This design was run with a modified .lib file in place of the original IHP SG13G2 PDK's. Gate delays, capacitances and power were changed (see the excerpt below), so these are not the results of the original IHP SG13G2. The PDK's .lef, .gds and wire RC files are unchanged.

### config.mk
export PLATFORM = ihp-sg13g2
export DESIGN_NAME = gyro_spi_responder
export DESIGN_NICKNAME = d
export VERILOG_FILES = /design/src/rtl/gyro_pkg.sv /design/src/rtl/gyro_spi_responder_shifter.sv /design/src/rtl/gyro_spi_responder.sv
export SDC_FILE = /design/constraint.sdc
export NUM_CORES = 1
export LEC_CHECK = 0
export BUFFER_PORTS_ARGS = -buffer_cell sg13g2_buf_2
export CAP_MARGIN = 15
export CORE_MARGIN = 25
export CORE_UTILIZATION = 54
export DETAILED_ROUTE_END_ITERATION = 6
export HOLD_SLACK_MARGIN = 0.06
export LIB_FILES = /design/modified/sg13g2_stdcell_typ_1p20V_25C.lib
export MAX_ROUTING_LAYER = Metal4
export PLACE_DENSITY = 0.77
export SETUP_SLACK_MARGIN = 0.3
export SYNTH_ARGS = -nofsm -noshare
export SYNTH_HDL_FRONTEND = slang
export SYNTH_HIERARCHICAL = 1
export SYNTH_SLANG_ARGS = --single-unit
### constraint.sdc
create_clock -name clk -period 2.11 [get_ports clk]
set_input_delay 0.3165 -clock clk [delete_from_list [all_inputs] [get_ports clk]]
set_output_delay 0.3165 -clock clk [all_outputs]
set_load 0.02 [all_outputs]
### src/rtl/gyro_pkg.sv
// Shared register map, command-byte layout and responder state encoding for the
// gyro SPI emulation; the master FSM uses the same constants.
package gyro_pkg;

  localparam logic [5:0] WHO_AM_I  = 6'h0F;
  localparam logic [5:0] CTRL_REG1 = 6'h20;
  localparam logic [5:0] CTRL_REG2 = 6'h21;
  localparam logic [5:0] CTRL_REG3 = 6'h22;
  localparam logic [5:0] CTRL_REG4 = 6'h23;
  localparam logic [5:0] CTRL_REG5 = 6'h24;
  localparam logic [5:0] OUT_TEMP  = 6'h26;
  localparam logic [5:0] OUT_X_L   = 6'h28;
  localparam logic [5:0] OUT_X_H   = 6'h29;
  localparam logic [5:0] OUT_Y_L   = 6'h2A;
  localparam logic [5:0] OUT_Y_H   = 6'h2B;
  localparam logic [5:0] OUT_Z_L   = 6'h2C;
  localparam logic [5:0] OUT_Z_H   = 6'h2D;

  localparam int CMD_RW_BIT = 7;
  localparam int CMD_MS_BIT = 6;

  typedef enum logic [1:0] {
    ST_IDLE,
    ST_CMD,
    ST_READ,
    ST_WRITE
  } resp_state_t;

endpackage

### src/rtl/gyro_spi_responder_shifter.sv
// SPI mode-3 slave bit engine: synchronizes the pins, detects edges, assembles
// received bytes and shifts out a loaded transmit byte on sclk falling edges.
module spi_slave_shifter #(
  parameter int SYNC_STAGES = 2
) (
  input  logic       clk,
  input  logic       rst,
  input  logic       sclk,
  input  logic       ss_n,
  input  logic       mosi,
  input  logic       tx_load,
  input  logic [7:0] tx_byte,
  output logic       sel_fall,
  output logic       sel_rise,
  output logic       rx_valid,
  output logic [7:0] rx_byte,
  output logic       miso
);

  logic [SYNC_STAGES-1:0] sclk_sync_reg;
  logic [SYNC_STAGES-1:0] ss_sync_reg;
  logic [SYNC_STAGES-1:0] mosi_sync_reg;
  logic       sclk_prev_reg;
  logic       ss_prev_reg;
  logic       active_reg;
  logic [2:0] bit_cnt_reg;
  logic [6:0] rx_shift_reg;
  logic [7:0] tx_shift_reg;
  logic [7:0] rx_byte_reg;
  logic       rx_valid_reg;
  logic       miso_reg;

  logic sclk_s, ss_s, mosi_s, sclk_rise, sclk_fall;

  assign sclk_s    = sclk_sync_reg[SYNC_STAGES-1];
  assign ss_s      = ss_sync_reg[SYNC_STAGES-1];
  assign mosi_s    = mosi_sync_reg[SYNC_STAGES-1];
  assign sel_fall  = ~ss_s & ss_prev_reg;
  assign sel_rise  = ss_s & ~ss_prev_reg;
  assign sclk_rise = active_reg & sclk_s & ~sclk_prev_reg;
  assign sclk_fall = active_reg & ~sclk_s & sclk_prev_reg;

  assign rx_valid = rx_valid_reg;
  assign rx_byte  = rx_byte_reg;
  assign miso     = miso_reg;

  // ss_n chain resets low so a frame still in progress when rst drops never
  // looks like a fresh select; only a genuine later fall starts a frame.
  always_ff @(posedge clk) begin
    if (rst) begin
      sclk_sync_reg <= '1;
      ss_sync_reg   <= '0;
      mosi_sync_reg <= '0;
      sclk_prev_reg <= 1'b1;
      ss_prev_reg   <= 1'b0;
      active_reg    <= 1'b0;
      bit_cnt_reg   <= 3'd0;
      rx_shift_reg  <= 7'd0;
      tx_shift_reg  <= 8'd0;
      rx_byte_reg   <= 8'd0;
      rx_valid_reg  <= 1'b0;
      miso_reg      <= 1'b0;
    end else begin
      sclk_sync_reg <= {sclk_sync_reg[SYNC_STAGES-2:0], sclk};
      ss_sync_reg   <= {ss_sync_reg[SYNC_STAGES-2:0], ss_n};
      mosi_sync_reg <= {mosi_sync_reg[SYNC_STAGES-2:0], mosi};
      sclk_prev_reg <= sclk_s;
      ss_prev_reg   <= ss_s;
      rx_valid_reg  <= 1'b0;
      if (sel_fall || sel_rise) begin
        active_reg   <= sel_fall;
        bit_cnt_reg  <= 3'd0;
        rx_shift_reg <= 7'd0;
        tx_shift_reg <= 8'd0;
        miso_reg     <= 1'b0;
      end else begin
        if (sclk_rise) begin
          rx_shift_reg <= {rx_shift_reg[5:0], mosi_s};
          bit_cnt_reg  <= bit_cnt_reg + 3'd1;
          if (bit_cnt_reg == 3'd7) begin
            rx_valid_reg <= 1'b1;
            rx_byte_reg  <= {rx_shift_reg, mosi_s};
          end
        end
        if (tx_load) begin
          tx_shift_reg <= tx_byte;
        end else if (sclk_fall) begin
          miso_reg     <= tx_shift_reg[7];
          tx_shift_reg <= {tx_shift_reg[6:0], 1'b0};
        end
      end
    end
  end

endmodule

### src/rtl/gyro_spi_responder.sv
// SPI slave emulating the 3-axis gyro register map: command decode, coherent
// axis snapshot per frame, read mux and writable control registers.
module gyro_spi_responder
  import gyro_pkg::*;
#(
  parameter int         SYNC_STAGES  = 2,
  parameter logic [7:0] WHO_AM_I_VAL = 8'hD3,
  parameter logic [7:0] CTRL1_RST    = 8'h07
) (
  input  logic        clk,
  input  logic        rst,
  input  logic        sclk,
  input  logic        ss_n,
  input  logic        mosi,
  output logic        miso,
  output logic        miso_oe,
  input  logic [15:0] x_in,
  input  logic [15:0] y_in,
  input  logic [15:0] z_in,
  input  logic [7:0]  temp_in,
  output logic [7:0]  ctrl_reg1,
  output logic [7:0]  ctrl_reg2,
  output logic [7:0]  ctrl_reg3,
  output logic [7:0]  ctrl_reg4,
  output logic [7:0]  ctrl_reg5,
  output logic        wr_strobe,
  output logic [5:0]  wr_addr,
  output logic        busy
);

  resp_state_t state_reg, state_next;
  logic [5:0]  addr_reg, addr_next;
  logic        ms_reg, ms_next;
  logic [15:0] x_sh_reg, y_sh_reg, z_sh_reg;
  logic [7:0]  temp_sh_reg;
  logic        busy_reg;
  logic        wr_strobe_reg;
  logic [5:0]  wr_addr_reg;
  logic [7:0]  ctrl_q [5];

  logic       sel_fall, sel_rise, rx_valid, tx_load, commit;
  logic [7:0] rx_byte, rd_data;
  logic [5:0] cmd_addr, access_addr;

  spi_slave_shifter #(.SYNC_STAGES(SYNC_STAGES)) u_shifter (
    .clk      (clk),
    .rst      (rst),
    .sclk     (sclk),
    .ss_n     (ss_n),
    .mosi     (mosi),
    .tx_load  (tx_load),
    .tx_byte  (rd_data),
    .sel_fall (sel_fall),
    .sel_rise (sel_rise),
    .rx_valid (rx_valid),
    .rx_byte  (rx_byte),
    .miso     (miso)
  );

  assign cmd_addr    = rx_byte[5:0];
  // The first read byte comes straight from the command; later ones from the pointer.
  assign access_addr = (state_reg == ST_CMD) ? cmd_addr : addr_reg;

  always_comb begin
    rd_data = 8'h00;
    case (access_addr)
      WHO_AM_I:  rd_data = WHO_AM_I_VAL;
      CTRL_REG1: rd_data = ctrl_q[0];
      CTRL_REG2: rd_data = ctrl_q[1];
      CTRL_REG3: rd_data = ctrl_q[2];
      CTRL_REG4: rd_data = ctrl_q[3];
      CTRL_REG5: rd_data = ctrl_q[4];
      OUT_TEMP:  rd_data = temp_sh_reg;
      OUT_X_L:   rd_data = x_sh_reg[7:0];
      OUT_X_H:   rd_data = x_sh_reg[15:8];
      OUT_Y_L:   rd_data = y_sh_reg[7:0];
      OUT_Y_H:   rd_data = y_sh_reg[15:8];
      OUT_Z_L:   rd_data = z_sh_reg[7:0];
      OUT_Z_H:   rd_data = z_sh_reg[15:8];
      default:   rd_data = 8'h00;
    endcase
  end

  always_comb begin
    state_next = state_reg;
    addr_next  = addr_reg;
    ms_next    = ms_reg;
    tx_load    = 1'b0;
    commit     = 1'b0;
    if (sel_rise) begin
      state_next = ST_IDLE;
    end else if (sel_fall) begin
      state_next = ST_CMD;
      addr_next  = 6'd0;
      ms_next    = 1'b0;
    end else if (rx_valid) begin
      case (state_reg)
        ST_CMD: begin
          ms_next = rx_byte[CMD_MS_BIT];
          if (rx_byte[CMD_RW_BIT]) begin
            state_next = ST_READ;
            tx_load    = 1'b1;
            addr_next  = cmd_addr + {5'd0, rx_byte[CMD_MS_BIT]};
          end else begin
            state_next = ST_WRITE;
            addr_next  = cmd_addr;
          end
        end
        ST_READ: begin
          tx_load   = 1'b1;
          addr_next = addr_reg + {5'd0, ms_reg};
        end
        ST_WRITE: begin
          commit    = 1'b1;
          addr_next = addr_reg + {5'd0, ms_reg};
        end
        default: ;
      endcase
    end
  end

  always_ff @(posedge clk) begin
    if (rst) begin
      state_reg     <= ST_IDLE;
      addr_reg      <= 6'd0;
      ms_reg        <= 1'b0;
      x_sh_reg      <= 16'd0;
      y_sh_reg      <= 16'd0;
      z_sh_reg      <= 16'd0;
      temp_sh_reg   <= 8'd0;
      busy_reg      <= 1'b0;
      wr_strobe_reg <= 1'b0;
      wr_addr_reg   <= 6'd0;
    end else begin
      state_reg     <= state_next;
      addr_reg      <= addr_next;
      ms_reg        <= ms_next;
      wr_strobe_reg <= commit;
      if (commit) wr_addr_reg <= addr_reg;
      if (sel_rise) begin
        busy_reg <= 1'b0;
      end else if (sel_fall) begin
        busy_reg    <= 1'b1;
        x_sh_reg    <= x_in;
        y_sh_reg    <= y_in;
        z_sh_reg    <= z_in;
        temp_sh_reg <= temp_in;
      end
    end
  end

  for (genvar gi = 0; gi < 5; gi++) begin : g_ctrl
    localparam logic [5:0] REG_ADDR = CTRL_REG1 + 6'(gi);
    localparam logic [7:0] REG_RST  = (gi == 0) ? CTRL1_RST : 8'h00;
    logic [7:0] val_reg;
    always_ff @(posedge clk) begin
      if (rst) begin
        val_reg <= REG_RST;
      end else if (commit && addr_reg == REG_ADDR) begin
        val_reg <= rx_byte;
      end
    end
    assign ctrl_q[gi] = val_reg;
  end

  assign ctrl_reg1 = ctrl_q[0];
  assign ctrl_reg2 = ctrl_q[1];
  assign ctrl_reg3 = ctrl_q[2];
  assign ctrl_reg4 = ctrl_q[3];
  assign ctrl_reg5 = ctrl_q[4];
  assign busy      = busy_reg;
  assign miso_oe   = busy_reg;
  assign wr_strobe = wr_strobe_reg;
  assign wr_addr   = wr_addr_reg;

endmodule

### ihp-sg13g2_excerpts/config.mk
# Excerpt of ihp-sg13g2/config.mk
# A value set with ?= is a default, which the design's own settings replace.
export DONT_USE_CELLS += \
sg13g2_lgcp_1 \
sg13g2_sighold \
sg13g2_slgcp_1 \
sg13g2_dfrbp_2
export IO_PLACER_V ?= Metal2
export IO_PLACER_H ?= Metal3
export CORE_MARGIN ?= 17.5
export PLACE_DENSITY ?= 0.65
export MIN_ROUTING_LAYER    ?= Metal2
export MAX_ROUTING_LAYER    ?= Metal5
### ihp-sg13g2_excerpts/tech.lef
# Excerpt of ihp-sg13g2/lef/sg13g2_tech.lef
LAYER Metal2
  TYPE ROUTING ;
  DIRECTION VERTICAL ;
  PITCH 0.48 ;
  WIDTH 0.20 ;
END Metal2
LAYER Metal3
  TYPE ROUTING ;
  DIRECTION HORIZONTAL ;
  PITCH 0.42 ;
  WIDTH 0.20 ;
END Metal3
LAYER Metal4
  TYPE ROUTING ;
  DIRECTION VERTICAL ;
  PITCH 0.48 ;
  WIDTH 0.20 ;
END Metal4
LAYER Metal5
  TYPE ROUTING ;
  DIRECTION HORIZONTAL ;
  PITCH 0.42 ;
  WIDTH 0.20 ;
END Metal5
# Excerpt of ihp-sg13g2/lef/sg13g2_stdcell.lef
SITE CoreSite
  CLASS CORE ;
  SIZE 0.48 BY 3.78 ;
END CoreSite
### ihp-sg13g2_excerpts/setRC.tcl
# Excerpt of ihp-sg13g2/setRC.tcl
# kohm/um and pF/um, for estimates until the routed wires are extracted.
set_layer_rc -layer Metal2 -resistance 2.53519E-03 -capacitance 1.69121E-04
set_layer_rc -layer Metal3 -resistance 1.54329E-03 -capacitance 1.82832E-04
set_layer_rc -layer Metal4 -resistance 6.31424E-04 -capacitance 1.66454E-04
set_layer_rc -layer Metal5 -resistance 6.84051E-04 -capacitance 8.57431E-05
set_wire_rc -signal -resistance 2.07259E-03 -capacitance 1.73072E-04
set_wire_rc -clock -resistance 2.48603E-03 -capacitance 1.44812E-04
### ihp-sg13g2_excerpts/modified/cells.lib
/* modified .lib: these are not the original PDK's values */
/* An excerpt, not the whole library; the values are the modified ones that the flow read. It holds,
   for a selection of cell families, the type with the most instances after synthesis (run 1). Some
   cells of the worst setup path after layout (run 1) are included. Delay tables are given for some
   arcs of that path, cut to the rows and columns near its slews and loads. Where several tables fit
   an arc's edges, the slowest sets its delay; tables that set no delay on this path are left out.
   Further tables are examples, with their first few index points only. Everything else is left out.
   */
/* /design/modified/sg13g2_stdcell_typ_1p20V_25C.lib (modified) */
library (sg13g2_stdcell_typ_1p20V_25C) {
  delay_model : table_lookup;
  capacitive_load_unit (1,pf);
  leakage_power_unit : "1pW";
  time_unit : "1ns";
  voltage_unit : "1V";
  nom_voltage : 1.2;
  power_lut_template (POWER_7x7ds1) {
    variable_1 : input_transition_time;
    variable_2 : total_output_net_capacitance;
  }
  lu_table_template (TIMING_DELAY_7x7ds1) {
    variable_1 : input_net_transition;
    variable_2 : total_output_net_capacitance;
  }
  power_lut_template (passive_POWER_7x1ds1) {
    variable_1 : input_transition_time;
  }
  cell (sg13g2_a21oi_1) {
    area : 9.072;
    cell_leakage_power : 184.308;
    pin (Y) {
      direction : "output";
      function : "!((A1*A2)+B1)";
      max_capacitance : 0.3;
      timing () {
        related_pin : "B1";
        timing_sense : negative_unate;
        timing_type : combinational;
        when : "(A1 * !A2)";
        cell_rise (TIMING_DELAY_7x7ds1) {
          index_1 ("0.0186, 0.0966, 0.174");
          index_2 ("0.001, 0.0234");
          values ( \
            "0.0579699, 0.233025", \
            "0.0936312, 0.279186", \
            "0.115362, 0.323207" \
          );
        }
      }
      internal_power () {
        related_pin : "B1";
        rise_power (POWER_7x7ds1) {
          index_1 ("0.0186, 0.0966, 0.174");
          index_2 ("0.001, 0.0234, 0.039");
          values ( \
            "0.00365993, 0.00439017, 0.00432281", \
            "0.00356292, 0.00398402, 0.0040624", \
            "0.00381425, 0.00385908, 0.0039562" \
          );
        }
      }
    }
    pin (A1) {
      direction : "input";
      capacitance : 0.0036167;
      rise_capacitance : 0.0035831;
      fall_capacitance : 0.0036503;
    }
    pin (A2) {
      direction : "input";
      capacitance : 0.00365939;
      rise_capacitance : 0.00371498;
      fall_capacitance : 0.00360379;
    }
    pin (B1) {
      direction : "input";
      capacitance : 0.00345395;
      rise_capacitance : 0.00353856;
      fall_capacitance : 0.00336935;
    }
  }
  cell (sg13g2_and2_1) {
    area : 9.072;
    cell_leakage_power : 108.712;
    pin (X) {
      direction : "output";
      function : "(A*B)";
      max_capacitance : 0.3;
      timing () {
        related_pin : "A";
        timing_sense : positive_unate;
        timing_type : combinational;
        cell_rise (TIMING_DELAY_7x7ds1) {
          index_1 ("0.0186, 0.0966");
          index_2 ("0.001, 0.0234, 0.039");
          values ( \
            "0.0981203, 0.199921, 0.264602", \
            "0.145761, 0.249003, 0.313571" \
          );
        }
      }
    }
    pin (A) {
      direction : "input";
      capacitance : 0.0029748;
      rise_capacitance : 0.00297691;
      fall_capacitance : 0.00297267;
    }
    pin (B) {
      direction : "input";
      capacitance : 0.00296726;
      rise_capacitance : 0.00302971;
      fall_capacitance : 0.00290481;
    }
  }
  cell (sg13g2_buf_1) {
    area : 7.2576;
    cell_leakage_power : 105.904;
    pin (X) {
      direction : "output";
      function : "A";
      max_capacitance : 0.3;
      timing () {
        related_pin : "A";
        timing_sense : positive_unate;
        timing_type : combinational;
        cell_rise (TIMING_DELAY_7x7ds1) {
          index_1 ("0.0186, 0.0966");
          index_2 ("0.001, 0.0234");
          values ( \
            "0.0467188, 0.108396", \
            "0.0779958, 0.140274" \
          );
        }
      }
    }
    pin (A) {
      direction : "input";
      capacitance : 0.00287451;
      rise_capacitance : 0.00291177;
      fall_capacitance : 0.00283724;
    }
  }
  cell (sg13g2_dfrbpq_1) {
    area : 48.9888;
    cell_leakage_power : 484.99;
    pin (Q) {
      direction : "output";
      function : "IQ";
      max_capacitance : 0.3;
      timing () {
        related_pin : "CLK";
        timing_sense : non_unate;
        timing_type : rising_edge;
        cell_rise (TIMING_DELAY_7x7ds1) {
          index_1 ("0.0186, 0.0966, 0.174");
          index_2 ("0.039, 0.0648");
          values ( \
            "0.214546, 0.272761", \
            "0.245539, 0.303463", \
            "0.266224, 0.324139" \
          );
        }
      }
    }
    pin (CLK) {
      direction : "input";
      capacitance : 0.00368367;
      rise_capacitance : 0.00394924;
      fall_capacitance : 0.00337385;
      internal_power () {
        rise_power (passive_POWER_7x1ds1) {
          index_1 ("0.0186, 0.0966");
          values ( \
            "0.0135876, 0.0131124" \
          );
        }
      }
    }
    pin (D) {
      direction : "input";
      capacitance : 0.00188809;
      rise_capacitance : 0.00187467;
      fall_capacitance : 0.00190153;
    }
    pin (RESET_B) {
      direction : "input";
      capacitance : 0.00676526;
      rise_capacitance : 0.00677846;
      fall_capacitance : 0.00675425;
    }
    ff (IQ,IQN) {
      clear : "RESET_B'";
      clocked_on : "CLK";
      next_state : "D";
    }
  }
  cell (sg13g2_inv_1) {
    area : 5.4432;
    cell_leakage_power : 103.325;
    pin (Y) {
      direction : "output";
      function : "!(A)";
      max_capacitance : 0.3;
      timing () {
        related_pin : "A";
        timing_sense : negative_unate;
        timing_type : combinational;
        cell_rise (TIMING_DELAY_7x7ds1) {
          index_1 ("0.0186, 0.0966, 0.174");
          index_2 ("0.001, 0.0234");
          values ( \
            "0.0215929, 0.0891417", \
            "0.0418251, 0.133748", \
            "0.0519323, 0.169082" \
          );
        }
      }
    }
    pin (A) {
      direction : "input";
      capacitance : 0.00295347;
      rise_capacitance : 0.00300678;
      fall_capacitance : 0.00290018;
    }
  }
  cell (sg13g2_mux2_1) {
    area : 18.144;
    cell_leakage_power : 399.069;
    pin (X) {
      direction : "output";
      function : "(!S*A0)+(S*A1)";
      max_capacitance : 0.3;
    }
    pin (A0) {
      direction : "input";
      capacitance : 0.00364252;
      rise_capacitance : 0.00369814;
      fall_capacitance : 0.00358688;
    }
    pin (A1) {
      direction : "input";
      capacitance : 0.00377884;
      rise_capacitance : 0.00383424;
      fall_capacitance : 0.00372344;
    }
    pin (S) {
      direction : "input";
      capacitance : 0.00661591;
      rise_capacitance : 0.00667653;
      fall_capacitance : 0.00655528;
    }
  }
  cell (sg13g2_mux2_2) {
    area : 19.9584;
    pin (X) {
      direction : "output";
      function : "(!S*A0)+(S*A1)";
      max_capacitance : 0.6;
      timing () {
        related_pin : "A0";
        timing_sense : positive_unate;
        timing_type : combinational;
        cell_rise (TIMING_DELAY_7x7ds1) {
          index_1 ("0.3294, 0.6408");
          index_2 ("0.001, 0.0468");
          values ( \
            "0.191089, 0.273085", \
            "0.245932, 0.33542" \
          );
        }
      }
    }
    pin (A0) {
      direction : "input";
      capacitance : 0.00363142;
      rise_capacitance : 0.00368313;
      fall_capacitance : 0.00357971;
    }
    pin (A1) {
      direction : "input";
      capacitance : 0.0037666;
      rise_capacitance : 0.00381849;
      fall_capacitance : 0.00371471;
    }
    pin (S) {
      direction : "input";
      capacitance : 0.00660526;
      rise_capacitance : 0.00666607;
      fall_capacitance : 0.00654443;
    }
  }
  cell (sg13g2_nand2_1) {
    area : 7.2576;
    cell_leakage_power : 114.556;
    pin (Y) {
      direction : "output";
      function : "!(A*B)";
      max_capacitance : 0.3;
      internal_power () {
        related_pin : "B";
        rise_power (POWER_7x7ds1) {
          index_1 ("0.0186, 0.0966, 0.174");
          index_2 ("0.001, 0.0234, 0.039");
          values ( \
            "0.00184142, 0.0019807, 0.0019574", \
            "0.00169741, 0.0018522, 0.0018571", \
            "0.00180724, 0.00179398, 0.00182901" \
          );
        }
      }
    }
    pin (A) {
      direction : "input";
      capacitance : 0.00337654;
      rise_capacitance : 0.00342534;
      fall_capacitance : 0.00332774;
    }
    pin (B) {
      direction : "input";
      capacitance : 0.0034844;
      rise_capacitance : 0.00362236;
      fall_capacitance : 0.00334643;
    }
  }
  cell (sg13g2_nand3_1) {
    area : 9.072;
    pin (Y) {
      direction : "output";
      function : "!(A*B*C)";
      max_capacitance : 0.3;
      timing () {
        related_pin : "C";
        timing_sense : negative_unate;
        timing_type : combinational;
        cell_fall (TIMING_DELAY_7x7ds1) {
          index_1 ("0.0186, 0.0966, 0.174");
          index_2 ("0.001, 0.0234");
          values ( \
            "0.0445779, 0.15016", \
            "0.0646565, 0.174535", \
            "0.0779134, 0.195143" \
          );
        }
      }
    }
    pin (A) {
      direction : "input";
      capacitance : 0.00336933;
      rise_capacitance : 0.00341142;
      fall_capacitance : 0.00332725;
    }
    pin (B) {
      direction : "input";
      capacitance : 0.0035211;
      rise_capacitance : 0.00364444;
      fall_capacitance : 0.00339776;
    }
    pin (C) {
      direction : "input";
      capacitance : 0.00348563;
      rise_capacitance : 0.00362729;
      fall_capacitance : 0.00334397;
    }
  }
  cell (sg13g2_nor2b_1) {
    area : 9.072;
    cell_leakage_power : 186.269;
    pin (Y) {
      direction : "output";
      function : "!(A+!B_N)";
      max_capacitance : 0.3;
      timing () {
        related_pin : "B_N";
        timing_sense : positive_unate;
        timing_type : combinational;
        cell_rise (TIMING_DELAY_7x7ds1) {
          index_1 ("0.0966, 0.174");
          index_2 ("0.0234, 0.039");
          values ( \
            "0.298601, 0.412091", \
            "0.325995, 0.439443" \
          );
        }
      }
    }
    pin (A) {
      direction : "input";
      capacitance : 0.00295271;
      rise_capacitance : 0.00302735;
      fall_capacitance : 0.00287808;
    }
    pin (B_N) {
      direction : "input";
      capacitance : 0.00228859;
      rise_capacitance : 0.00231909;
      fall_capacitance : 0.0022581;
    }
  }
  cell (sg13g2_o21ai_1) {
    area : 9.072;
    cell_leakage_power : 122.841;
    pin (Y) {
      direction : "output";
      function : "!((A1+A2)*B1)";
      max_capacitance : 0.3;
      timing () {
        related_pin : "A1";
        timing_sense : negative_unate;
        timing_type : combinational;
        cell_rise (TIMING_DELAY_7x7ds1) {
          index_1 ("0.0186, 0.0966, 0.174");
          index_2 ("0.001, 0.0234, 0.039");
          values ( \
            "0.0608258, 0.203501, 0.301195", \
            "0.086767, 0.232989, 0.330942", \
            "0.103634, 0.258226, 0.356537" \
          );
        }
      }
    }
    pin (A1) {
      direction : "input";
      capacitance : 0.0034727;
      rise_capacitance : 0.00356811;
      fall_capacitance : 0.00337729;
    }
    pin (A2) {
      direction : "input";
      capacitance : 0.00344082;
      rise_capacitance : 0.00363337;
      fall_capacitance : 0.00324827;
    }
    pin (B1) {
      direction : "input";
      capacitance : 0.00330592;
      rise_capacitance : 0.00339861;
      fall_capacitance : 0.00321323;
    }
  }
  cell (sg13g2_or2_1) {
    area : 9.072;
    cell_leakage_power : 170.045;
    pin (X) {
      direction : "output";
      function : "(A+B)";
      max_capacitance : 0.3;
      timing () {
        related_pin : "A";
        timing_sense : positive_unate;
        timing_type : combinational;
        cell_rise (TIMING_DELAY_7x7ds1) {
          index_1 ("0.0186, 0.0966, 0.174");
          index_2 ("0.001, 0.0234, 0.039");
          values ( \
            "0.0546757, 0.118671, 0.160801", \
            "0.0907245, 0.155227, 0.197409", \
            "0.113972, 0.179318, 0.22146" \
          );
        }
      }
    }
    pin (A) {
      direction : "input";
      capacitance : 0.00362906;
      rise_capacitance : 0.00361517;
      fall_capacitance : 0.00364294;
    }
    pin (B) {
      direction : "input";
      capacitance : 0.00337677;
      rise_capacitance : 0.00345297;
      fall_capacitance : 0.00330055;
    }
  }
  cell (sg13g2_tiehi) {
    area : 7.2576;
    cell_leakage_power : 65.6147;
    pin (L_HI) {
      direction : "output";
      function : "1";
    }
  }
  cell (sg13g2_xnor2_1) {
    area : 14.5152;
    cell_leakage_power : 288.255;
    pin (Y) {
      direction : "output";
      function : "!(A^B)";
      max_capacitance : 0.3;
      timing () {
        related_pin : "A";
        timing_sense : non_unate;
        timing_type : combinational;
        cell_rise (TIMING_DELAY_7x7ds1) {
          index_1 ("0.0186, 0.0966");
          index_2 ("0.001, 0.0234");
          values ( \
            "0.0772425, 0.264709", \
            "0.116352, 0.310388" \
          );
        }
      }
    }
    pin (A) {
      direction : "input";
      capacitance : 0.0059591;
      rise_capacitance : 0.00599428;
      fall_capacitance : 0.00592392;
    }
    pin (B) {
      direction : "input";
      capacitance : 0.00539361;
      rise_capacitance : 0.00541619;
      fall_capacitance : 0.00537103;
    }
  }
}
The following results are with the modified .lib, not the original.
# Word level (Yosys, flattened, before mapping)
# Index checks and enable logic that the tools add are counted.
# word_totals
register_bits	150
inputBits	61
output_inout_bits	50
# op_classes
add_sub_neg	3
eq_ne	22
mux	25
bitwise_logic	14
reduce_logical	22
# op_table
op	count
$pmux 8 s13	1
$eq 6x6->1 const B	17
$mux 6	4
$mux 1	16
$mux 8	2
$add 6x1->6	2
$pmux 6 s2	1
$reduce_and 3->1	3
$not 1->1	8
$reduce_and 2->1	4
$and 1x1->1	6
$eq 6x4->1 const B	1
$reduce_bool 2->1	3
$reduce_or 2->1	3
$reduce_or 3->1	2
$logic_and 1x1->1	5
$eq 2x2->1 const B	2
$add 3x1->3 const B	1
$eq 3x3->1 const B	1
$reduce_bool 3->1	1
$eq 2x1->1 const B	1
$pmux 1 s2	1
$logic_or 1x1->1	1

# Depth between registers and ports, before layout
# Gate-level depths: netlist (run 1).
# logic_depth
depth_word	7
mapped_depth	13
ltp_nobuf	9

# Modules after synthesis
# The synthesis (run 1) kept the hierarchy.
# by_module_without_submodules
module	n_inst	cells_each	area_per_inst_um2	seq_area_each_um2
gyro_spi_responder	1	727	11099.2	5535.7
spi_slave_shifter	1	159	3089.9	1812.6

# Worst setup path before layout (run 1)
# No wires, ideal clock.
# synth_path
kind	reg-to-reg
startpoint	reg state_reg[0]
endpoint	reg u_shifter.tx_shift_reg[6]
t_arrival_ns	1.552
required_ns	2.003
setup_slack_ns	0.451
stages_incl_launch_ff	12
period_less_slack_ns	1.659
cell_sequence	dfrbpq_1 > buf_8 > nor2b_2 > mux2_1 > buf_4 > nor4_2 > and2_1 > nor4_1 > nand4_1 > nand2b_1 > nand3_1 > a21oi_1
# synth_between
elab_cells_between_ends	23
classes_between	15 x eq/ne; 7 x mux; 1 x reduce/logical
# synth_rtl
element	line_no	text
start: declaration	gyro_spi_responder.sv:31	resp_state_t state_reg, state_next;
start signal: assignment	gyro_spi_responder.sv:135	state_reg <= state_next;
$eq 2x1->1 (*)	gyro_spi_responder.sv:62	assign access_addr = (state_reg == ST_CMD) ? cmd_addr : addr_reg;
$mux 6 (*)	gyro_spi_responder.sv:62	
$eq 6x6->1 or $eq 6x4->1 (tied branches)	gyro_spi_responder.sv:66	case (access_addr)
$pmux 8 s13 (*)	gyro_spi_responder.sv:66	
net rd_data[6]	gyro_spi_responder.sv:42	logic [7:0] rx_byte, rd_data;
$mux 8 (*)	gyro_spi_responder_shifter.sv:85	if (tx_load) begin
end signal: assignment	gyro_spi_responder_shifter.sv:86	tx_shift_reg <= tx_byte;
end signal: assignment	gyro_spi_responder_shifter.sv:89	tx_shift_reg <= {tx_shift_reg[6:0], 1'b0};
end: declaration	gyro_spi_responder_shifter.sv:28	logic [7:0] tx_shift_reg;
# The timed path passes the listed nets; every way through them passes the cells marked *.
# A chain may end at the register's enable or synchronous reset.

# Worst setup path in the final report (run 1)
# layout_path
startpoint	reg addr_reg[1]
endpoint	reg u_shifter.tx_shift_reg[6]
# layout_between
elab_chain_cells	4
elab_cells_between_ends	16
classes_between	13 x eq/ne; 3 x mux
# layout_lines
element	line_no	text
start: declaration	gyro_spi_responder.sv:32	logic [5:0] addr_reg, addr_next;
start signal: assignment	gyro_spi_responder.sv:136	addr_reg <= addr_next;
$mux 6 (*)	gyro_spi_responder.sv:62	
$eq 6x6->1 or $eq 6x4->1 (tied branches)	gyro_spi_responder.sv:66	
$pmux 8 s13 (*)	gyro_spi_responder.sv:66	
net rd_data[6]	gyro_spi_responder.sv:42	
$mux 8 (*)	gyro_spi_responder_shifter.sv:85	
# Marked as above.

# Cells and area after synthesis (run 1), for the excerpt's cell types
# synth_cells_by_type
lib_cell	count	area_um2
nand2_1	204	1480.6
dfrbpq_1	150	7348.3
a21oi_1	124	1124.9
buf_1	56	406.4
mux2_1	52	943.5
nor2b_1	44	399.2
nand3_1	26	235.9
inv_1	21	114.3
or2_1	17	154.2
and2_1	16	145.2
o21ai_1	12	108.9
xnor2_1	6	87.1
tiehi	2	14.5
types not in the excerpt (20)	156	1626.2
all cells	886	14189.1

# Slew, load and delay along the final worst setup path (run 1)
# With extracted wires. A load is pins plus wire; the timer also models wire resistance, so a delay can differ from the table's value at that load.
# layout_launch
kind	reg-to-reg
launch_clock_arrival_ns	0.3756
# layout_path_arcs
lib_cell	pins	edges	input_wire_delay_ns	input_slew_ns	load_pF	cell_delay_ns	out_arrival_ns
dfrbpq_1	CLK to Q	rise to rise	0.0000	0.0247	0.0451	0.2305	0.6061
nor2b_1	B_N to Y	rise to rise	0.0005	0.1520	0.0388	0.4297	1.0363
mux2_2	A0 to X	rise to rise	0.0003	0.4142	0.0376	0.2725	1.3090
nand2_2	B to Y	rise to fall	0.0006	0.0973	0.0391	0.1178	1.4274
a21oi_1	B1 to Y	fall to rise	0.0005	0.1030	0.0122	0.1890	1.6169
nor4_2	D to Y	rise to fall	0.0003	0.1720	0.0083	0.0944	1.7115
nand4_1	C to Y	fall to rise	0.0001	0.0867	0.0060	0.0605	1.7721
nand2b_1	A_N to Y	rise to rise	0.0001	0.0476	0.0056	0.0609	1.8331
nand3_1	C to Y	rise to fall	0.0000	0.0399	0.0046	0.0673	1.9004
a21oi_1	B1 to Y	fall to rise	0.0000	0.0649	0.0041	0.1046	2.0050
# layout_path_end
t_arrival_ns	2.0051
required_ns	2.3803
setup_slack_ns	0.3752

The following results are with the modified .lib, not the original.
==> results.yml, run 1 <==
place:
  place_hpwl_mm: 26.94
  gp_congestion: 0.6732
  io_buffer_count: 110
  placed_area_um2: 16410
  post-place-cells: 1175
  preCtsSetupSlack_ns: 0.1862
cts:
  clock-sinks: 150
  cts_inserted_buffers: 49
  h-tree-depth: 5
  cts_tree: "done"
  ctsHoldBuffers: 0
  clkLatencyLatePin_ns: 0.38
  cts_buffer_depth: 3
  clockRootBuffer: "buf_8"
  clk_pin_slew_ns: 0.03
sta:
  fin_crit_ns: 1.735
  rsz0062_at_grt: "yes"
  hold_violations: 0
  holdWs_ns: 0.09783
  drv_fanout: 1
  tns_ns: 0
  max_freq_mhz: 576.4
  slew_headroom: 0.8348
  drv_slew: 0
  tightest_slew_ns: 0.4142
  fin_crit_sh: 0.8222
  finalClockSkew_ns: 0.005806
  setup_violations: 0
  worst_slack_ns: 0.3752
grt:
  grt_pass1_vias: 7070
  grt_max_degree: 17
  grt_pass1_wl_mm: 51.07
  grt.overflow.total: 0
  antenna_found_initial: 0
  gr-usage-all-layers: 0.1373
final_layout:
  finish.instance_area_um2: 18270
  nets: 1305
  register_area_um2: 7350
  multi_input_area_um2: 6193
  stdcell_count: 1252
  final_util: 0.7137
  fillerInstances: 1224
  areaGrowthSynthToFinish_pct: 28.78
  antenna_cells: 0
  drive_above_1_share: 0.1709
floorplan:
  coreArea_um2: 25600
  dieArea_um2: 44990
  rows: 42
  taps: 0
  die_h_um: 212.1
  start_util: 0.5542
  ios: 111
  die_w_um: 212.1
synthesis:
  synth.most_common_cell: "nand2_1"
  ys_seq_area_frac: 0.5179
  synthTopCellsByArea: "dfrbpq_1, nand2_1, a21oi_1"
  netlist_area_um2: 14190
  synth_area_leader_cell: "dfrbpq_1"
  syn_inst: 886
  synth.top_cell.area_share: 0.5179
  yosysWarnings: 4
  ys_types: 33
  synth-seq-cells: 150
  syn_area_per_cell_um2: 16.02
  synthTopCellsByCount: "nand2_1, dfrbpq_1, a21oi_1"
  synth_ff_type: "dfrbpq_1"
power_and_ir_drop:
  leakage_nw: 634.7
  ir_drop_mv: 12.05
  p_total_mw: 10.38
  power_density_nw_per_um2: 567.8
setup_path:
  worstPathArrival_ns: 2.01
  path_max_fanout: 8
  required_ns: 2.38
  reg2reg_depth: 9
  startpoint_type: "flop"
  cp-end-kind: "flop"
  critical_path_class: "reg2reg"
min_path:
  hp-class: "in2reg"
  min_path_cells: 2
drt:
  vias: 7248
  wl_metal4_mm: 1.739
  viasPerCell: 5.789
  avgRoutedWirePerCell_um: 27.23
  dr.pass1.iters: 5
  drt_iter0_drc: 594
  metal3_length_mm: 14.33
  drcViolationCount: 0
  wirelength_mm: 34.09
  ant_nets: 0
  route.layer.metal2.wl_mm: 18.03
flow_run:
  max-cap-violations: 0
run_status:
  outcome: "complete, but fails checks"
  violations: "fanout limit"
[cell type report]
type                            instances  area share
Multi-Input combinational cell        641      0.3389
Clock buffer                           59     0.08727
Timing Repair Buffer                  231      0.1058
Inverter                               21    0.006255
Tie cell                              150     0.05957
Sequential cell                       150      0.4022
[worst paths after layout]
check                                                            from                                endpoint  slack (ns)
worst min-delay path                                             mosi   u_shifter/mosi_sync_reg[0]$_SDFF_PP0_         0.1
worst max register to register               addr_reg[1]$_SDFFE_PP0P_  u_shifter/tx_shift_reg[6]$_SDFFE_PP0P_        0.38
worst min register to register  u_shifter/mosi_sync_reg[0]$_SDFF_PP0_   u_shifter/mosi_sync_reg[1]$_SDFF_PP0_        0.24
worst max-delay path                         addr_reg[1]$_SDFFE_PP0P_  u_shifter/tx_shift_reg[6]$_SDFFE_PP0P_        0.38
[critical path, cell delays in order, from the launching register on]
cell	delay (ns)
dfrbpq_1	0.23
nor2b_1	0.43
mux2_2	0.27
nand2_2	0.12
a21oi_1	0.19
nor4_2	0.09
nand4_1	0.06
nand2b_1	0.06
nand3_1	0.07
a21oi_1	0.10
[power breakdown]
group / internal [mW] / total (mW) / switching (mW)
sequential: 4.76 / 4.78 / 0.0140
clock: 4.18 / 5.38 / 1.20
combinational: 0.101 / 0.224 / 0.122
total: 9.04 / 10.4 / 1.34
[per-layer routing]
layer,global-route usage,up-vias,part of all wire
Metal5,-,-,0
Metal4,0.001170,0,0.051
Metal3,0.1497,245,0.42
Metal2,0.2576,3324,0.53
Metal1,-,3679,-
[cells by family after synthesis]
| kind of cell | share of synthesized area |
|---|---|
| AND/OR/NAND/NOR | 0.2341 |
| AO/OA/AOI/OAI | 0.1204 |
| flip-flops | 0.5179 |
| buffers and inverters | 0.05089 |
| multiplexers | 0.06649 |
| XOR/XNOR | 0.009207 |
| other | 0.001023 |
[what timing repair did]
action / CTS / global route
setup buffers: 6 / 12
resized for setup: 2 / 26
setup endpoints to repair: 10 / 81
pin swaps: 0 / 7
[placed cells by master, fill, tap and decap left out, types with 2 or more instances in the layout]
cell type,Yosys,routed
nor4_2,2,6
buf_16,0,16
nand3b_1,4,4
tiehi,2,150
dfrbpq_1,150,149
xor2_1,3,3
a22oi_1,36,36
mux2_2,0,6
buf_2,9,135
or3_1,4,3
and3_1,4,3
nand4_1,7,7
buf_4,5,2
nor2b_2,2,2
nand2_1,204,201
nor2b_1,44,44
nand3_1,26,26
or2_1,17,17
a221oi_1,3,3
a21oi_1,124,124
mux2_1,52,46
nor3_1,11,10
nor3_2,1,2
nor2_1,38,35
and2_1,16,15
xnor2_1,6,6
buf_8,2,34
nand2_2,0,3
inv_1,21,21
nor2_2,0,3
nand2b_1,14,14
nor4_1,7,3
a21o_1,2,2
buf_1,56,103
o21ai_1,12,12
(Power assumes the default switching activity.)
==> run 2: changes to the inputs <==
Clock period 2.11 ns to 1.6 ns, I/O delays scaled along.
The following results are with the modified .lib, not the original.
==> run 2 against run 1 <==
- the flow finishes with violations (fanout limit, setup timing)
- sequential share of layout area shrank 3.8 points
- clock power rose by 33%
- die area unchanged
- fmax up 6.1%
- critical path depth increased by 2
- via count increased by 11%
- core utilization grew 7.5 points
- critical endpoint is now u_shifter/tx_shift_reg[5]$_SDFFE_PP0P_
- largest cell class unchanged
==> results.yml, run 2 (same netlist as run 1, synthesis figures left out) <==
sta:
  tightest_slew_ns: 0.3795
  hold_violations: 0
  holdWs_ns: 0.1012
  fin_crit_sh: 1.022
  tns_ns: -0.04808
  slew_headroom: 0.8486
  fin_crit_ns: 1.635
  worst_slack_ns: -0.03466
  drv_fanout: 1
  finalClockSkew_ns: 0.007474
  setup_violations: 2
  max_freq_mhz: 611.7
  drv_slew: 0
  rsz0062_at_grt: "yes"
drt:
  dr.pass1.iters: 4
  drcViolationCount: 0
  wl_metal4_mm: 3.027
  avgRoutedWirePerCell_um: 27.87
  wirelength_mm: 38.26
  viasPerCell: 5.885
  route.layer.metal2.wl_mm: 19.53
  vias: 8080
  drt_iter0_drc: 714
  metal3_length_mm: 15.70
  ant_nets: 0
cts:
  clock-sinks: 150
  cts_tree: "done"
  clockRootBuffer: "buf_8"
  cts_buffer_depth: 3
  cts_inserted_buffers: 49
  h-tree-depth: 5
  clkLatencyLatePin_ns: 0.39
  clk_pin_slew_ns: 0.03
grt:
  gr-usage-all-layers: 0.1507
  grt_pass1_vias: 7827
  grt.overflow.total: 0
  grt_max_degree: 17
  grt_pass1_wl_mm: 55.98
  antenna_found_initial: 0
floorplan:
  die_w_um: 212.1
  start_util: 0.5542
  die_h_um: 212.1
  ios: 111
  dieArea_um2: 44990
  taps: 0
  rows: 42
  coreArea_um2: 25600
final_layout:
  drive_above_1_share: 0.2163
  final_cell_mix: "nand2_1, buf_2, tiehi"
  nets: 1426
  areaGrowthSynthToFinish_pct: 42.30
  antenna_cells: 0
  fillerInstances: 1016
  final_common_cell: "nand2_1"
  finish.instance_area_um2: 20190
place:
  placed_area_um2: 16830
  preCtsSetupSlack_ns: -0.06663
  place_hpwl_mm: 26.90
  gp_congestion: 0.6762
  io_buffer_count: 110
power_and_ir_drop:
  power_density_nw_per_um2: 689.6
  leakage_nw: 560.8
  p_total_mw: 13.92
  ir_drop_mv: 8.546
setup_path:
  critPathMaxStageDelay_ns: 0.21
  worstPathArrival_ns: 1.91
  cp-end-kind: "flop"
  path_cells: "nor2b_2 -> buf_8 -> mux2_2 -> buf_2 -> a22oi_1 -> nor3_1 -> a21oi_1 -> nand4_1 -> nand2b_1 -> nand3_1 -> a21oi_1"
  cp_common_cell: "a21oi_1"
  critical_path_class: "reg2reg"
  startpoint_type: "flop"
  path_max_fanout: 8
  required_ns: 1.88
  crit_family: "simple AND/OR/NAND/NOR gates"
  critPathBufInv: 2
  crit_slowest_cell: "mux2_2"
run_status:
  outcome: "complete, but fails checks"
  violations: "fanout limit, setup timing"
min_path:
  hp-class: "in2reg"
flow_run:
  max-cap-violations: 0
## run 2: cell count changes in the layout (fill, tap and decap cells not counted), sizes merged
| cell | before | now |
|---|---|---|
| buf | 290 | 352 |
| dlygate4sd3 | 0 | 59 |
## run 2: routing by layer
layer | share of wire | up-vias | track usage
Metal5 | 0 | - | -
Metal4 | 0.079 | 0 | 0.004386
Metal3 | 0.41 | 397 | 0.1611
Metal2 | 0.51 | 3764 | 0.2838
Metal1 | - | 3919 | -
## run 2: final cells by class
cell class	count	area, um2	area share
Inverter	21	117.9	0.005841
Sequential cell	150	7363	0.3646
Clock buffer	59	1595	0.07898
Timing Repair Buffer	352	3680	0.1822
Tie cell	150	1089	0.05391
Multi-Input combinational cell	641	6349	0.3144
## run 2: power breakdown
group,total (mW),switching (mW),internal (mW)
Combinational,0.488,0.191,0.297
Sequential,6.30,0.0189,6.28
Clock,7.14,1.63,5.51
Total,13.9,1.84,12.1
## run 2: worst paths after layout
check	start	end	slack [ns]	cells past startpoint
worst max-delay path	state_reg[0]$_SDFFE_PP0P_	u_shifter/tx_shift_reg[5]$_SDFFE_PP0P_	-0.03	11
worst min-delay path	rst	addr_reg[1]$_SDFFE_PP0P_	0.10	2
worst min register to register	u_shifter/ss_sync_reg[0]$_SDFF_PP0_	u_shifter/ss_sync_reg[1]$_SDFF_PP0_	0.24	1
worst max register to register	state_reg[0]$_SDFFE_PP0P_	u_shifter/tx_shift_reg[5]$_SDFFE_PP0P_	-0.03	11
## run 2: repair_timing
action,4_1_cts,5_1_grt
hold buffers,59,0
setup buffers,23,32
endpoints found under the setup margin,89,85
pin swaps,20,31
endpoints found under the hold margin,59,0
resized for setup,38,56
## run 2: through the flow
| step | std cells | util |
|---|---|---|
| after CTS | 1341 | 0.7705 |
| after detailed placement | 1200 | 0.6573 |
| after global placement | 1200 | 0.6573 |
| after global routing | 1373 | 0.7886 |
| after floorplan | 1034 | - |
| final | 1373 | 0.7886 |
==> run 3: changes to the inputs <==
Settings changed: PLACE_DENSITY 0.77 to 0.76.
The following results are with the modified .lib, not the original.
==> run 3 against run 2 <==
- routed wire length increased by 4.4%
- first-iteration DRC count decreased by 5.6%
- register-to-register slack got worse by 0.02 ns
- via count increased by 1.3%
- critical path depth increased by 1
- clock-buffer cell count unchanged
- the flow still finishes with violations (fanout limit, setup timing)
- clock skew increased by 0.012 ns
- highest routed layer unchanged
- core utilization increased by 1.0 points
- sequential cell count unchanged
==> results.yml, run 3 (same netlist as run 1, synthesis figures left out) <==
cts:
  cts_tree: "done"
  clkLatencyLatePin_ns: 0.40
  clockRootBuffer: "buf_8"
  cts_inserted_buffers: 49
  cts_buffer_depth: 3
  h-tree-depth: 5
  clock-sinks: 150
  clk_pin_slew_ns: 0.03
setup_path:
  startpoint_type: "flop"
  critPathBufInv: 4
  required_ns: 1.88
  critical_path_class: "reg2reg"
  crit_slowest_cell: "nor4_2"
  path_max_fanout: 8
  cp-end-kind: "flop"
  crit_family: "simple AND/OR/NAND/NOR gates"
  critPathMaxStageDelay_ns: 0.21
  path_cells: "nor2b_2 -> buf_2 -> buf_2 -> and2_1 -> a21oi_2 -> nor4_2 -> buf_4 -> buf_1 -> a21oi_2 -> nand4_1 -> a22oi_1 -> nor2_1"
  worstPathArrival_ns: 1.94
sta:
  hold_violations: 0
  fin_crit_ns: 1.657
  setup_violations: 11
  drv_slew: 0
  tightest_slew_ns: 0.4245
  drv_fanout: 1
  slew_headroom: 0.8307
  holdWs_ns: 0.2132
  max_freq_mhz: 603.4
  fin_crit_sh: 1.036
  worst_slack_ns: -0.05723
  rsz0062_at_grt: "yes"
  tns_ns: -0.3878
  finalClockSkew_ns: 0.01958
power_and_ir_drop:
  ir_drop_mv: 13.30
  p_sw_frac: 0.1334
  power.share.clock: 0.513
  power_density_nw_per_um2: 682.1
  seqPwrFrac: 0.452
  p_sw_mw: 1.861
  leakage_nw: 552.2
  comb_power_share: 0.035
  internal_power_mw: 12.09
drt:
  wirelength_mm: 39.96
  viasPerCell: 5.951
  avgRoutedWirePerCell_um: 29.06
  dr.pass1.iters: 5
  metal3_length_mm: 15.67
  vias: 8182
  wl_metal4_mm: 3.512
  ant_nets: 0
  drt_iter0_drc: 674
  route.layer.metal2.wl_mm: 20.77
  drcViolationCount: 0
grt:
  grt_pass1_vias: 7755
  gr-usage-metal2: 0.2953
  antenna_found_initial: 0
  top_usage_layer: "Metal2"
  use_metal4: 0.007212
  gr-usage-all-layers: 0.1536
  grt_pass1_wl_mm: 56.71
  grt.overflow.total: 0
  grt_max_degree: 17
  grtUsagemetal3: 0.1571
final_layout:
  areaGrowthSynthToFinish_pct: 44.11
  fillerInstances: 966
  antenna_cells: 0
  multi_input_area_um2: 6548
  nets: 1428
  final_common_cell: "nand2_1"
  register_area_um2: 7361
  final_cell_mix: "nand2_1, buf_2, tiehi"
  drive_above_1_share: 0.2473
flow_run:
  max-cap-violations: 0
floorplan:
  die_w_um: 212.1
  start_util: 0.5542
  dieArea_um2: 44990
  rows: 42
  coreArea_um2: 25600
  taps: 0
  ios: 111
  die_h_um: 212.1
place:
  place_hpwl_mm: 27.08
  io_buffer_count: 110
  gp_congestion: 0.6702
min_path:
  hp-class: "in2reg"
run_status:
  violations: "fanout limit, setup timing"
  outcome: "complete, but fails checks"
[run 3: final timing paths]
kind                                                             from                                      to  slack (ns)  cells past startpoint
worst max-delay path                        state_reg[0]$_SDFFE_PP0P_  u_shifter/tx_shift_reg[0]$_SDFFE_PP0P_       -0.06                     12
worst min-delay path                                              rst               ctrl_reg4[1]$_SDFFE_PP0P_        0.21                      3
worst max register to register              state_reg[0]$_SDFFE_PP0P_  u_shifter/tx_shift_reg[0]$_SDFFE_PP0P_       -0.06                     12
worst min register to register  u_shifter/mosi_sync_reg[0]$_SDFF_PP0_   u_shifter/mosi_sync_reg[1]$_SDFF_PP0_        0.24                      1
[run 3: final cells by class]
type                            instances  area share
Sequential cell                       150      0.3600
Multi-Input combinational cell        641      0.3202
Timing Repair Buffer                  354      0.1829
Clock buffer                           59     0.07799
Tie cell                              150     0.05323
Inverter                               21    0.005678
[run 3: power groups by stage]
stage | Clock [mW] | Combinational (mW) | Sequential (mW)
final | 7.16 | 0.491 | 6.30
after global routing | 7.35 | 0.521 | 6.30
after CTS | 7.13 | 0.444 | 6.30
after detailed placement | 0 | 0.288 | 6.35
after global placement | 0 | 0.285 | 6.35
after floorplan | 0 | 0.160 | 6.34
[run 3: metrics by stage]
step	instances	util	power [mW]	worst slack, ns	cell area, um2
2_1_floorplan	1034	-	6.501	-0.04891	15330
3_3_place_gp	1205	0.6561	6.633	-0.1236	16800
3_5_place_dp	1205	0.6561	6.637	-0.1519	16800
4_1_cts	1347	0.7700	13.87	-0.006767	19720
5_1_grt	1375	0.7987	14.17	-0.1338	20450
6_report	1375	0.7987	13.95	-0.05723	20450
[run 3: per-layer routing]
layer	up-vias	part of all wire
Metal1	3931	-
Metal2	3760	0.52
Metal3	491	0.39
Metal4	0	0.088
Metal5	-	0
[run 3: worst reg2reg max path, stage by stage, from the launching register on]
cell and delay (ns):
dfrbpq_1 0.15, nor2b_2 0.19, buf_2 0.13, buf_2 0.08
and2_1 0.14, a21oi_2 0.08, nor4_2 0.21, buf_4 0.18
buf_1 0.09, a21oi_2 0.07, nand4_1 0.06, a22oi_1 0.10
nor2_1 0.09
[run 3: repair_timing]
item                                   CTS  global route
setup endpoints to repair              109            96
hold buffers                            59             0
setup buffers                           24            28
pin swaps                               13            55
endpoints found under the hold margin   59             0
resized for setup                       39           115
